File: src/rtl/shift_arbiter_if.sv
// Request/response/shifter bundle for shift_arbiter: two tagged requesters, one response
// channel and the port pair toward the shared combinational barrel shifter.
interface shift_arbiter_if #(
  parameter int WIDTH = 32,
  parameter int AMT_W = 5
);
  logic             req0_valid;
  logic             req0_ready;
  logic [WIDTH-1:0] req0_data;
  logic [AMT_W-1:0] req0_amount;
  logic             req0_op;

  logic             req1_valid;
  logic             req1_ready;
  logic [WIDTH-1:0] req1_data;
  logic [AMT_W-1:0] req1_amount;
  logic             req1_op;

  logic             rsp_valid;
  logic             rsp_id;
  logic [WIDTH-1:0] rsp_data;
  logic             rsp_ready;

  logic [WIDTH-1:0] sh_data_in;
  logic [AMT_W-1:0] sh_amount;
  logic             sh_op;
  logic [WIDTH-1:0] sh_data_out;

  modport slave (
    input  req0_valid, req0_data, req0_amount, req0_op,
    input  req1_valid, req1_data, req1_amount, req1_op,
    input  rsp_ready, sh_data_out,
    output req0_ready, req1_ready,
    output rsp_valid, rsp_id, rsp_data,
    output sh_data_in, sh_amount, sh_op
  );

  modport master (
    output req0_valid, req0_data, req0_amount, req0_op,
    output req1_valid, req1_data, req1_amount, req1_op,
    output rsp_ready, sh_data_out,
    input  req0_ready, req1_ready,
    input  rsp_valid, rsp_id, rsp_data,
    input  sh_data_in, sh_amount, sh_op
  );
endinterface

File: src/rtl/shift_arbiter.sv
// Round-robin sequencer sharing one external barrel shifter between two requesters.
// Optional macro SHIFT_ARB_ZERO_BYPASS_EN: zero-amount requests skip EXEC (latency 1).
module shift_arbiter #(
  parameter int WIDTH = 32,
  parameter int AMT_W = 5,
  parameter int CNT_W = 16
) (
  input  logic             clock_i,
  input  logic             reset_n_i,
  shift_arbiter_if.slave   bus,
  output logic             busy_o,
  output logic [CNT_W-1:0] done_count_o
);

  typedef enum logic [1:0] {
    IDLE = 2'd0,
    EXEC = 2'd1,
    RESP = 2'd2
  } state_e;

  state_e           state_q;
  logic [WIDTH-1:0] data_q;
  logic [AMT_W-1:0] amount_q;
  logic             op_q;
  logic             id_q;
  logic             rr_last_q;
  logic [WIDTH-1:0] rsp_data_q;
  logic             rsp_valid_q;
  logic             busy_q;
  logic [CNT_W-1:0] done_count_q;

  logic             grant_valid_s;
  logic             grant_id_s;
  logic             accept_s;
  logic [WIDTH-1:0] sel_data_s;
  logic [AMT_W-1:0] sel_amount_s;
  logic             sel_op_s;

  // Grant: a lone requester wins; on a tie the requester not served last wins.
  always_comb begin
    grant_valid_s = 1'b0;
    grant_id_s    = 1'b0;
    if (bus.req0_valid && bus.req1_valid) begin
      grant_valid_s = 1'b1;
      grant_id_s    = ~rr_last_q;
    end else if (bus.req0_valid) begin
      grant_valid_s = 1'b1;
      grant_id_s    = 1'b0;
    end else if (bus.req1_valid) begin
      grant_valid_s = 1'b1;
      grant_id_s    = 1'b1;
    end else begin
      grant_valid_s = 1'b0;
      grant_id_s    = 1'b0;
    end
  end

  assign accept_s       = grant_valid_s & (state_q == IDLE);
  assign bus.req0_ready = reset_n_i & accept_s & ~grant_id_s;
  assign bus.req1_ready = reset_n_i & accept_s & grant_id_s;

  assign sel_data_s   = grant_id_s ? bus.req1_data   : bus.req0_data;
  assign sel_amount_s = grant_id_s ? bus.req1_amount : bus.req0_amount;
  assign sel_op_s     = grant_id_s ? bus.req1_op     : bus.req0_op;

  // The shifter only ever sees the latched operands, isolating it from the request ports.
  assign bus.sh_data_in = data_q;
  assign bus.sh_amount  = amount_q;
  assign bus.sh_op      = op_q;

  assign bus.rsp_valid = rsp_valid_q;
  assign bus.rsp_id    = id_q;
  assign bus.rsp_data  = rsp_data_q;
  assign busy_o        = busy_q;
  assign done_count_o  = done_count_q;

  // Sequencer FSM with all of its outputs held in registers.
  always_ff @(posedge clock_i or negedge reset_n_i) begin
    if (!reset_n_i) begin
      state_q      <= IDLE;
      data_q       <= {WIDTH{1'b0}};
      amount_q     <= {AMT_W{1'b0}};
      op_q         <= 1'b0;
      id_q         <= 1'b0;
      rr_last_q    <= 1'b1;
      rsp_data_q   <= {WIDTH{1'b0}};
      rsp_valid_q  <= 1'b0;
      busy_q       <= 1'b0;
      done_count_q <= {CNT_W{1'b0}};
    end else begin
      case (state_q)
        IDLE: begin
          if (accept_s) begin
            data_q    <= sel_data_s;
            amount_q  <= sel_amount_s;
            op_q      <= sel_op_s;
            id_q      <= grant_id_s;
            rr_last_q <= grant_id_s;
            busy_q    <= 1'b1;
`ifdef SHIFT_ARB_ZERO_BYPASS_EN
            if (sel_amount_s == {AMT_W{1'b0}}) begin
              rsp_data_q  <= sel_data_s;
              rsp_valid_q <= 1'b1;
              state_q     <= RESP;
            end else begin
              state_q <= EXEC;
            end
`else
            state_q <= EXEC;
`endif
          end
        end
        EXEC: begin
          rsp_data_q  <= bus.sh_data_out;
          rsp_valid_q <= 1'b1;
          state_q     <= RESP;
        end
        RESP: begin
          if (bus.rsp_ready) begin
            rsp_valid_q  <= 1'b0;
            busy_q       <= 1'b0;
            done_count_q <= done_count_q + {{(CNT_W-1){1'b0}}, 1'b1};
            state_q      <= IDLE;
          end
        end
        default: begin
          rsp_valid_q <= 1'b0;
          busy_q      <= 1'b0;
          state_q     <= IDLE;
        end
      endcase
    end
  end

endmodule

File: src/flat_wrapper.sv
// flat-port wrapper written by rule: the top's interface ports become plain ports
module shift_arbiter_flat 
#(
  parameter int WIDTH = 32,
  parameter int AMT_W = 5,
  parameter int CNT_W = 16
)
  (clock_i, reset_n_i, busy_o, done_count_o, bus_req0_valid, bus_req0_data, bus_req0_amount, bus_req0_op, bus_req1_valid, bus_req1_data, bus_req1_amount, bus_req1_op, bus_rsp_ready, bus_sh_data_out, bus_req0_ready, bus_req1_ready, bus_rsp_valid, bus_rsp_id, bus_rsp_data, bus_sh_data_in, bus_sh_amount, bus_sh_op);
  shift_arbiter_if #(.WIDTH(WIDTH), .AMT_W(AMT_W)) bus_i ();
  input  logic clock_i;
  input  logic reset_n_i;
  output logic busy_o;
  output logic [CNT_W-1:0] done_count_o;
  input wire logic [$bits(bus_i.req0_valid)-1:0] bus_req0_valid;
  input wire logic [$bits(bus_i.req0_data)-1:0] bus_req0_data;
  input wire logic [$bits(bus_i.req0_amount)-1:0] bus_req0_amount;
  input wire logic [$bits(bus_i.req0_op)-1:0] bus_req0_op;
  input wire logic [$bits(bus_i.req1_valid)-1:0] bus_req1_valid;
  input wire logic [$bits(bus_i.req1_data)-1:0] bus_req1_data;
  input wire logic [$bits(bus_i.req1_amount)-1:0] bus_req1_amount;
  input wire logic [$bits(bus_i.req1_op)-1:0] bus_req1_op;
  input wire logic [$bits(bus_i.rsp_ready)-1:0] bus_rsp_ready;
  input wire logic [$bits(bus_i.sh_data_out)-1:0] bus_sh_data_out;
  output wire logic [$bits(bus_i.req0_ready)-1:0] bus_req0_ready;
  output wire logic [$bits(bus_i.req1_ready)-1:0] bus_req1_ready;
  output wire logic [$bits(bus_i.rsp_valid)-1:0] bus_rsp_valid;
  output wire logic [$bits(bus_i.rsp_id)-1:0] bus_rsp_id;
  output wire logic [$bits(bus_i.rsp_data)-1:0] bus_rsp_data;
  output wire logic [$bits(bus_i.sh_data_in)-1:0] bus_sh_data_in;
  output wire logic [$bits(bus_i.sh_amount)-1:0] bus_sh_amount;
  output wire logic [$bits(bus_i.sh_op)-1:0] bus_sh_op;
  assign bus_i.req0_valid = bus_req0_valid;
  assign bus_i.req0_data = bus_req0_data;
  assign bus_i.req0_amount = bus_req0_amount;
  assign bus_i.req0_op = bus_req0_op;
  assign bus_i.req1_valid = bus_req1_valid;
  assign bus_i.req1_data = bus_req1_data;
  assign bus_i.req1_amount = bus_req1_amount;
  assign bus_i.req1_op = bus_req1_op;
  assign bus_i.rsp_ready = bus_rsp_ready;
  assign bus_i.sh_data_out = bus_sh_data_out;
  assign bus_req0_ready = bus_i.req0_ready;
  assign bus_req1_ready = bus_i.req1_ready;
  assign bus_rsp_valid = bus_i.rsp_valid;
  assign bus_rsp_id = bus_i.rsp_id;
  assign bus_rsp_data = bus_i.rsp_data;
  assign bus_sh_data_in = bus_i.sh_data_in;
  assign bus_sh_amount = bus_i.sh_amount;
  assign bus_sh_op = bus_i.sh_op;
  shift_arbiter #(.WIDTH(WIDTH), .AMT_W(AMT_W), .CNT_W(CNT_W)) u_core (.clock_i(clock_i), .reset_n_i(reset_n_i), .bus(bus_i), .busy_o(busy_o), .done_count_o(done_count_o));
endmodule
File: config.mk
export PLATFORM = asap7
export DESIGN_NAME = shift_arbiter_flat
export DESIGN_NICKNAME = d
export VERILOG_FILES = /design/src/rtl/shift_arbiter_if.sv /design/src/rtl/shift_arbiter.sv /design/src/flat_wrapper.sv
export SDC_FILE = /design/constraint.sdc
export NUM_CORES = 1
export LEC_CHECK = 0
export BUFFER_PORTS_ARGS = -buffer_cell BUFx3_ASAP7_75t_R
export CAP_MARGIN = 20
export CORE_MARGIN = 2
export CORE_UTILIZATION = 51
export CORNER = BC
export CTS_CLUSTER_DIAMETER = 40
export CTS_CLUSTER_SIZE = 25
export DETAILED_ROUTE_END_ITERATION = 12
export PLACE_DENSITY = 0.92
export RECOVER_POWER = 25
export SLEW_MARGIN = 20
export SYNTH_ARGS = -nofsm -noshare
export SYNTH_HDL_FRONTEND = slang
export SYNTH_SLANG_ARGS = --single-unit
File: constraint.sdc
# times in ps, capacitances in fF
create_clock -name clock_i -period 214 [get_ports clock_i]
set_input_delay 42.8 -clock clock_i [delete_from_list [all_inputs] [get_ports clock_i]]
set_output_delay 42.8 -clock clock_i [all_outputs]
set_load 5 [all_outputs]
# Word-level counts from Yosys, hierarchy flattened
# Cells that the tools add are included.
# classes
n_mux,15
n_reduce_logical,7
add_sub_neg,1
bitwise,8
n_eq_ne,4
# ops
op,n
$mux 32,1
$add 16x1->16 const B,1
$mux 1,8
$reduce_and 2->1,4
$pmux 1 s3,2
$pmux 2 s3,1
$mux 5,1
$and 1x1->1,4
$mux 2,2
$not 1->1,4
$reduce_and 3->1,1
$eq 2x1->1 const B,1
$eq 2x2->1 const B,1
$logic_not 2->1,1
$ne 2x1->1 const B,1
$ne 2x2->1 const B,1
$logic_and 1x1->1,1
# word_totals
inputBits,113
regBits,92
word_cells,45

# Logic depth before layout (Yosys ltp)
# Gate-level depths: netlist of run 1.
# depth
ltp_word,6
depth_mapped,6

# Worst setup path after synthesis of run 1
# OpenSTA, ideal clock, no wires.
# synth_timing
kind,input port to output port
from,in bus_req0_valid
to,out bus_req1_ready
slack_ps,18.7
cell_stages,6
n_path_buf,2
arrival_ps,152.5
cell_sequence,INVx1 BUFx2 OAI21x1 BUFx2 INVx1 AND3x1
# synth_via
elab_chain_len,5
elab_cells_between_ends,8
# synth_rtl
item,line,rtl
"start, declared",flat_wrapper.sv:14,input wire logic [$bits(bus_i.req0_valid)-1:0] bus_req0_valid;
$mux 1 or $logic_and 1x1->1 (tied branches),"shift_arbiter.sv:46, shift_arbiter.sv:43",
$mux 1,shift_arbiter.sv:43,if (bus.req0_valid && bus.req1_valid) begin
$and 1x1->1,shift_arbiter.sv:58,assign accept_s = grant_valid_s & (state_q == IDLE);
$and 1x1->1,shift_arbiter.sv:60,assign bus.req1_ready = reset_n_i & accept_s & grant_id_s;
$and 1x1->1 *,shift_arbiter.sv:60,
"end, declared",flat_wrapper.sv:25,output wire logic [$bits(bus_i.req1_ready)-1:0] bus_req1_ready;
# Mark *: on every way between the ends. The rest lies on a longest branch, timed or not.

# Worst setup path in the final report of run 1
# layout_timing
from,reg u_core.state_q[1]
to,out bus_req0_ready
# layout_via
elab_chain_len,4
# layout_rtl
item,line,rtl
"start, declared",shift_arbiter.sv:21,state_e state_q;
"start signal, assigned",shift_arbiter.sv:80,state_q <= IDLE;
"start signal, assigned",shift_arbiter.sv:109,state_q <= EXEC;
"start signal, assigned",shift_arbiter.sv:116,state_q <= RESP;
$logic_not 2->1,shift_arbiter.sv:58,
$and 1x1->1,shift_arbiter.sv:58,
$and 1x1->1 (2 in series),shift_arbiter.sv:59,assign bus.req0_ready = reset_n_i & accept_s & ~grant_id_s;
"end, declared",flat_wrapper.sv:24,output wire logic [$bits(bus_i.req0_ready)-1:0] bus_req0_ready;
# Every way passes these cells.

==> results of run 1 <==
[worst max-delay path, cell delays in order (launching register included)]
cell         delay (ps)
DFFASRHQNx1          48
AND2x2               19
OAI21x1              10
INVx1                10
AND3x1               19
BUFx3                17
[metrics by stage]
step | hold WS, ps | worst slack (ps) | power [uW] | utilization (%)
after floorplan | 17.0 | 18.7 | 2960 | -
after global placement | 42.2 | 16.2 | 3610 | 69.1
after detailed placement | 44.0 | 13.6 | 3650 | 69.1
after CTS | 2.74 | -1.66 | 4070 | 70.9
after global routing | 0.988 | -5.96 | 4200 | 71.0
final | 3.95 | -0.245 | 4070 | 71.0
[worst max-delay path by stage]
stage                                  end         startpoint
finish                      bus_req0_ready  u_core.state_q[1]
detailed placement  u_core.done_count_o[9]  u_core.state_q[0]
global placement    u_core.done_count_o[9]  u_core.state_q[0]
global route                bus_req0_ready  u_core.state_q[1]
floorplan                   bus_req1_ready     bus_req0_valid
CTS                         bus_req0_ready  u_core.state_q[1]
[cells by family (layout without fill, tap and decap cells)]
kind of cell | Yosys count | after routing
compound gates | 155 | 155
buf+inv | 128 | 341
flops | 92 | 92
simple gates | 63 | 63
xor+xnor | 15 | 15
other cells | 1 | 92
[placed cells by master (no fill, tap or decap), drive strengths merged]
cell type and n:
OA211 38, XNOR2 15, DFFASRHQN 92, OR2 2, OR4 8, BUF 241, OAI21 3, TIEHI 92
AO32 1, INV 100, AND4 1, OA21 39, AND2 4, OR5 4, AO21 35, AO211 38
AND3 5, OR3 7, NOR2 32, AOI21 1
[sequential cells by signal (all words and copies together), names as in the netlist]
register and count:
u_core.bus.rsp_data 32, u_core.bus.rsp_id 1, u_core.bus.rsp_valid 1, u_core.bus.sh_amount 5, u_core.bus.sh_data_in 32, u_core.bus.sh_op 1, u_core.busy_o 1, u_core.done_count_o 16
u_core.rr_last_q 1, u_core.state_q 2
[power groups by stage]
stage / logic [uW] / clock network [uW] / registers (uW)
after global placement: 2300 / 0 / 1310
after detailed placement: 2330 / 0 / 1320
final: 2390 / 390 / 1280
after global routing: 2490 / 412 / 1300
after CTS: 2390 / 394 / 1290
after floorplan: 1680 / 0 / 1290
[timing repair]
| action | 4_1_cts | 5_1_grt |
|---|---|---|
| endpoints found under the setup margin | 2 | 37 |
| endpoints found under the hold margin | 0 | 0 |
| setup buffers | 8 | 3 |
| pin swaps | 2 | 2 |
[cells in the mapped netlist, drive strengths merged]
cell        n
NOR2       32
OR2         2
INV        95
OAI21       3
XNOR2      15
AOI21       1
OR3         7
AO21       35
AND4        1
OR5         4
OA21       39
AO211      38
DFFASRHQN  92
AND2        4
OA211      38
TIEHI       1
OR4         8
AO32        1
AND3        5
BUF        33
[per-layer routing]
metal	wire [um]	up-vias	global-route usage, %
M7	0	-	0
M6	0	4	0
M5	104	6	3.25
M4	356	97	7.01
M3	775	440	16.2
M2	578	2899	16.7
M1	-	2007	-
[area by class of cell]
cell class	instances	area, sq um	share of cell area [%]
Clock buffer	11	1.33	1.37
Clock inverter	5	0.408	0.422
Inverter	95	4.16	4.30
Multi-Input combinational cell	233	29.2	30.2
Sequential cell	92	34.9	36.1
Tap cell	86	2.51	2.60
Tie cell	92	4.02	4.16
Timing Repair Buffer	230	20.1	20.8
==> out/qor.csv, run 1 <==
metric;value;unit
r2r_cells;8;
cp.required;171;ps
peakVddDrop;15000;uV
synth_top_area_cell;DFFASRHQNx1;
grt_first_pass_wirelength;2750;um
finalHoldViolCount;0;
leakage;0.0460;uW
syn_to_final_growth;36.5;%
cts_sinks;92;
globalplace.congestion;0.559;
synthAdderAreaFrac;0;%
initial_core_util;52.0;%
synth.avg_cell_area;0.156;sq um
violations;negative setup slack;
p_seq_share;31.5;%
nets;866;
p_comb_share;58.9;%
synthDistinctLibCells;23;
clk_latency;48;ps
cts_hold_buf;0;
r2r-end;u_core.bus.sh_data_in[1];
rows;43;
synth_compound_area_share;29.6;%
ctsResizeCount;0;
synth.area.top_cells;DFFASRHQNx1, AO211x2, OA211x2, INVx1, OA21x2;
drt_iter0_markers;115;
rsz0062_at_grt;yes;
yosysWarnings;1;
fp.dieH;15.8;um
place_inst;818;
synth_xor_area_share;3.56;%
p_sw_share;41.9;%
critPathMaxFanout;2;
root_buffer;BUFx4;
worstSetupPathType;reg2out;
grt_max_degree;67;
vias_per_cell;6.46;
clkPwrFrac;9.6;%
grt_pass1_vias;5205;
finClkSkew;2.88;ps
vias;5453;
setup_ws;-0.245;ps
netlist_area;70.8;sq um
dpl.hpwl;1480;um
status;finished, violations left;
htreeDepth;3;
wl_per_cell;2.15;um
fin_area;96.6;sq um
r2r-start;u_core.state_q[1];
period_minus_slack;214;ps
routed_wl;1820;um
fill_cells;627;
endpoint_kind;output port;
cp_data_arrival_time;171;ps
synth_seq_cells;92;
power.density;42100;mW/mm^2
finalMaxSlewViolations;0;
path_clk_slew;21;ps
max_freq;4670;MHz
dpl_cell_area;94.1;sq um
startpoint_type;flop;
min_to;u_core.bus.rsp_data[5];
hold_path.startpoint;bus_sh_data_out[5];
synth_comb_area_leader;compound AO/OA/AOI/OAI gates;
seq_area_frac_synth;49.3;%
switching_power;1700;uW
hold_depth;2;
gr-usage-all-layers;8.67;%
cts_tree;built;
hold_path.class;in2reg;
p_int;2360;uW
port_buffers;203;
grt-ovfl-total;0;
diodes;0;
io_pins;204;
fin_crit_sh;100;%
synth_top_area_share;49.3;%
max_slew_margin;29.0;%
postRouteAntennaNets;0;
drive_above_1_share;49.3;%
clockBufferDepth;2;
drtPass1Iterations;4;
setup_viol;1;
instances_no_fill;844;
core;136;sq um
drcViolationCount;0;
tns;-0.245;ps
synthSimpleGateAreaFrac;8.14;%
r2r_slack;0.1;ps
synthCells;454;
worst_pin_slew;227;ps
numCtsBuffers;9;
die_w;15.8;um
max-cap-violations;0;
die_area;249;sq um
Note: power is estimated with default switching activity, not from simulation.
==> inputs of run 2 (changes only) <==
Settings changed: CELL_PAD_IN_SITES_DETAIL_PLACEMENT from default to 1, CELL_PAD_IN_SITES_GLOBAL_PLACEMENT from default to 1, CORE_UTILIZATION 51 to 40, CTS_CLUSTER_DIAMETER 40 to 25.
==> run 2 against run 1 <==
Net effect: the run still ends with negative setup slack unresolved; clock power up 9.5%; setup slack worse by 0.51 ps; cell area up 0.63%; clock skew about the same; final cell count up 0.83%; wire length up 13%; largest power group unchanged.
==> out/qor.csv, run 2 (synthesis results as in run 1) <==
metric;value;unit
status;finished, violations left;
violations;negative setup slack;
drt_iter0_markers;117;
rsz0062_at_grt;yes;
r2r-end;u_core.done_count_o[9];
hold_path.class;in2reg;
critPathMaxFanout;2;
io_pins;204;
rows;48;
root_buffer;BUFx4;
max_stage_delay;51;ps
peakVddDrop;7920;uV
path_clk_slew;19;ps
r2r-start;u_core.state_q[1];
leakage;0.0465;uW
port_buffers;203;
clkPwrFrac;10.3;%
drive_above_1_share;49.3;%
diodes;0;
crit_family;flip-flops;
layout_commonest_cell;BUFx3;
grt_pass1_vias;5480;
hold_path.startpoint;bus_sh_data_out[18];
grt_max_degree;93;
vias;5458;
wl_per_cell;2.41;um
r2r_slack;5;ps
finalMaxSlewViolations;0;
final_cell_mix;BUFx3, INVx1, DFFASRHQNx1, TIEHIx1, OA21x2;
initial_core_util;41.3;%
cts_tree;built;
min_to;u_core.bus.rsp_data[18];
setup_viol;1;
max-cap-violations;0;
fin_crit_sh;100;%
cp.required;171;ps
slowest_stage;DFFASRHQNx1;
fin_util;56.7;%
core;171;sq um
max_slew_margin;7.48;%
fp.dieH;17.3;um
multi_input_area;29.3;sq um
startpoint_type;flop;
drcViolationCount;0;
vias_per_cell;6.41;
globalplace.congestion;0.565;
dpl.hpwl;1630;um
p_int;2430;uW
syn_to_final_growth;37.4;%
numCtsBuffers;9;
power.density;42600;mW/mm^2
period_minus_slack;215;ps
drtPass1Iterations;4;
finalHoldViolCount;0;
p_sw_share;41.4;%
cp_data_arrival_time;172;ps
endpoint_kind;output port;
worstSetupPathType;reg2out;
setup_ws;-0.752;ps
p_comb_share;58.6;%
finClkSkew;2.90;ps
nets;864;
gr-usage-all-layers;8.22;%
postRouteAntennaNets;0;
grt_first_pass_wirelength;3100;um
hold_depth;2;
routed_wl;2050;um
p_seq_share;31.1;%
die_area;299;sq um
worst_pin_slew;296;ps
htreeDepth;3;
fill_cells;1235;
seqCellArea;34.9;sq um
clk_latency;48;ps
pre_cts_slack;6.26;ps
max_freq;4660;MHz
cts_sinks;92;
die_w;17.3;um
path_cells;AND2x4 > OAI21x1 > INVx1 > AND3x1 > BUFx3;
grt-ovfl-total;0;
crit_buf_inv;2;
r2r_cells;5;
clockBufferDepth;2;
switching_power;1710;uW
==> run 2: worst max-delay path by stage <==
| stage | from | endpoint | slack (ps) | depth (start not counted) |
|---|---|---|---|---|
| 2_1_floorplan | bus_req0_valid | bus_req1_ready | 19 | 6 |
| 3_3_place_gp | u_core.state_q[0] | u_core.done_count_o[9] | 16 | 4 |
| 3_5_place_dp | u_core.state_q[0] | u_core.done_count_o[14] | 6 | 4 |
| 4_1_cts | u_core.state_q[1] | bus_req0_ready | -5 | 5 |
| 5_1_grt | u_core.state_q[1] | bus_req0_ready | -9 | 5 |
| 6_report | u_core.state_q[1] | bus_req0_ready | -0.8 | 5 |
==> run 2: layout make-up <==
type	instances	share of cell area, %
Tie cell	92	4.14
Multi-Input combinational cell	233	30.1
Inverter	95	4.27
Clock buffer	15	1.98
Sequential cell	92	35.9
Timing Repair Buffer	228	20.8
Tap cell	96	2.88
==> run 2: power groups by stage <==
stage | Combinational, uW | Clock [uW] | Sequential, uW
floorplan | 1680 | 0 | 1290
global placement | 2320 | 0 | 1310
detailed placement | 2360 | 0 | 1320
CTS | 2400 | 432 | 1290
global route | 2520 | 450 | 1300
finish | 2420 | 427 | 1290
==> run 2: repair_timing <==
| item | 4_1_cts | 5_1_grt |
|---|---|---|
| hold endpoints to repair | 0 | 1 |
| hold buffers | 0 | 1 |
| resized for setup | 1 | 1 |
| setup buffers | 5 | 6 |
| cloned | 0 | 0 |
| setup endpoints to repair | 2 | 6 |
| pin swaps | 3 | 1 |
==> run 2: stage by stage <==
| stage | hold WS (ps) | instances | cell area, sq um | total power [uW] | TNS [ps] |
|---|---|---|---|---|---|
| final | 4.07 | 851 | 97.2 | 4140 | -0.752 |
| after floorplan | 17.0 | 545 | 74.8 | 2960 | 0 |
| after global routing | -0.0885 | 851 | 97.2 | 4270 | -12.0 |
| after CTS | 2.27 | 844 | 96.7 | 4130 | -4.52 |
| after global placement | 42.2 | 824 | 94.3 | 3630 | 0 |
| after detailed placement | 43.0 | 824 | 94.3 | 3680 | 0 |
==> run 2: layer usage <==
layer / track usage [%] / vias to the layer above / wire (um)
M1: - / 2000 / -
M2: 15.2 / 2943 / 672
M3: 15.0 / 427 / 898
M4: 7.30 / 88 / 375
M5: 3.32 / 0 / 107
M6: 0 / 0 / 0
M7: 0 / - / 0
==> inputs of run 3 (changes only) <==
Settings changed: PLACE_DENSITY 0.92 to default, PLACE_DENSITY_LB_ADDON from default to 0.1.
==> run 3 against run 2 <==
Net effect: largest power group unchanged; wire length shrank 6.2%; critical path depth unchanged; sequential power is essentially flat; sequential share of layout area grew 0.21 points; final cell count up 0.24%; the run still ends with negative setup slack unresolved; register-to-register slack better by 8 ps; first-iteration DRC count down 2.6%.
==> out/qor.csv, run 3 (synthesis results as in run 1) <==
metric;value;unit
critPathMaxFanout;2;
cts_tree;built;
port_buffers;203;
wl_per_cell;2.26;um
finalHoldViolCount;0;
max_slew_margin;61.0;%
instances_no_fill;853;
die_w;17.3;um
htreeDepth;3;
max-cap-violations;0;
drtPass1Iterations;4;
place_inst;829;
layout_commonest_cell;BUFx3;
routed_wl;1930;um
vias;5358;
max_freq;4630;MHz
gr-usage-all-layers;7.82;%
clkPwrFrac;8.5;%
violations;negative setup slack;
cp.required;171;ps
grt-ovfl-total;0;
fin_crit_sh;101;%
fp.dieH;17.3;um
syn_to_final_growth;36.6;%
core;171;sq um
switching_power;1690;uW
setup_viol;1;
vias_per_cell;6.28;
hold_path.class;in2async;
cp_data_arrival_time;173;ps
numCtsBuffers;9;
startpoint_type;flop;
fin_util;56.4;%
p_int;2320;uW
drcViolationCount;0;
status;finished, violations left;
rows;48;
io_pins;204;
p_comb_share;59.6;%
peakVddDrop;8140;uV
clockBufferDepth;2;
p_sw_share;42.2;%
tns;-2.05;ps
worst_pin_slew;125;ps
root_buffer;BUFx4;
diodes;0;
p_seq_share;31.9;%
endpoint_kind;output port;
setup_ws;-2.05;ps
path_clk_slew;24;ps
power.density;41500;mW/mm^2
final_cell_mix;BUFx3, INVx1, DFFASRHQNx1, TIEHIx1, OA21x2;
postRouteAntennaNets;0;
cts_sinks;92;
die_area;299;sq um
leakage;0.0458;uW
nets;866;
dpl.hpwl;1560;um
worstSetupPathType;reg2out;
globalplace.congestion;0.570;
fill_cells;1242;
drive_above_1_share;49.4;%
grt_pass1_vias;5430;
rsz0062_at_grt;yes;
finalPower;4010;uW
clk_latency;50;ps
initial_core_util;41.3;%
grt_max_degree;47;
finalMaxSlewViolations;0;
period_minus_slack;216;ps
drt_iter0_markers;114;
grt_first_pass_wirelength;2980;um
finClkSkew;4.64;ps
## run 3: cell types whose count changed in the layout (fill, tap and decap cells not counted), sizes merged
cell,change
BUF,-2
INV,+4
## run 3: final timing paths
check	from	end	slack, ps	cells past startpoint
setup / recovery	u_core.state_q[1]	bus_req0_ready	-2	5
hold / removal	reset_n_i	u_core.done_count_o[10]	3	2
setup reg to reg	u_core.state_q[0]	u_core.done_count_o[13]	13	6
hold reg to reg	u_core.done_count_o[15]	u_core.done_count_o[15]	42	2
max in group asynchronous	reset_n_i	u_core.rr_last_q	113	3
min in group clock_i	bus_sh_data_out[9]	u_core.bus.rsp_data[9]	4	2
## run 3: final cells by class
class	instances	area (sq um)	share of cell area, %
clock inverter	4	0.321	0.332
clock buffer	11	1.06	1.10
timing repair buffer	230	20.2	20.9
inverter	95	4.16	4.30
sequential	92	34.9	36.1
tap	96	2.80	2.90
multi-input combinational	233	29.3	30.3
tie	92	4.02	4.16
## run 3: power by group through the flow
stage	sequential (uW)	clock [uW]	combinational (uW)
3_3_place_gp	1310	0	2330
2_1_floorplan	1290	0	1680
4_1_cts	1290	349	2400
6_report	1280	341	2390
3_5_place_dp	1310	0	2360
5_1_grt	1300	367	2500
## run 3: per-layer routing
metal  track usage, %  up-vias  wire length (um)
M1                  -     2008                 -
M2               14.5     2884               642
M3               14.3      332               834
M4               5.11      134               260
M5               4.91        0               188
M6                  0        0                 0
M7                  0        -                 0
## run 3: metrics by stage
step	hold WS, ps	area, sq um	setup slack [ps]
after floorplan	17.0	74.8	18.7
after global placement	42.0	94.4	14.7
after detailed placement	42.7	94.4	11.5
after CTS	1.84	96.4	-11.8
after global routing	0.643	96.7	-10.7
final	2.68	96.7	-2.05
## run 3: worst max-delay path: stages, from the launching register on
cell and delay, ps:
DFFASRHQNx1 49, AND2x4 19, OAI21x1 9, INVx1 10, AND3x1 19, BUFx3 18
## run 3: timing repair
item,CTS,global route
endpoints found under the setup margin,2,3
setup buffers,5,4
gates resized for setup,1,1
hold buffers,1,0
pin swaps,0,1
hold endpoints to repair,20,0
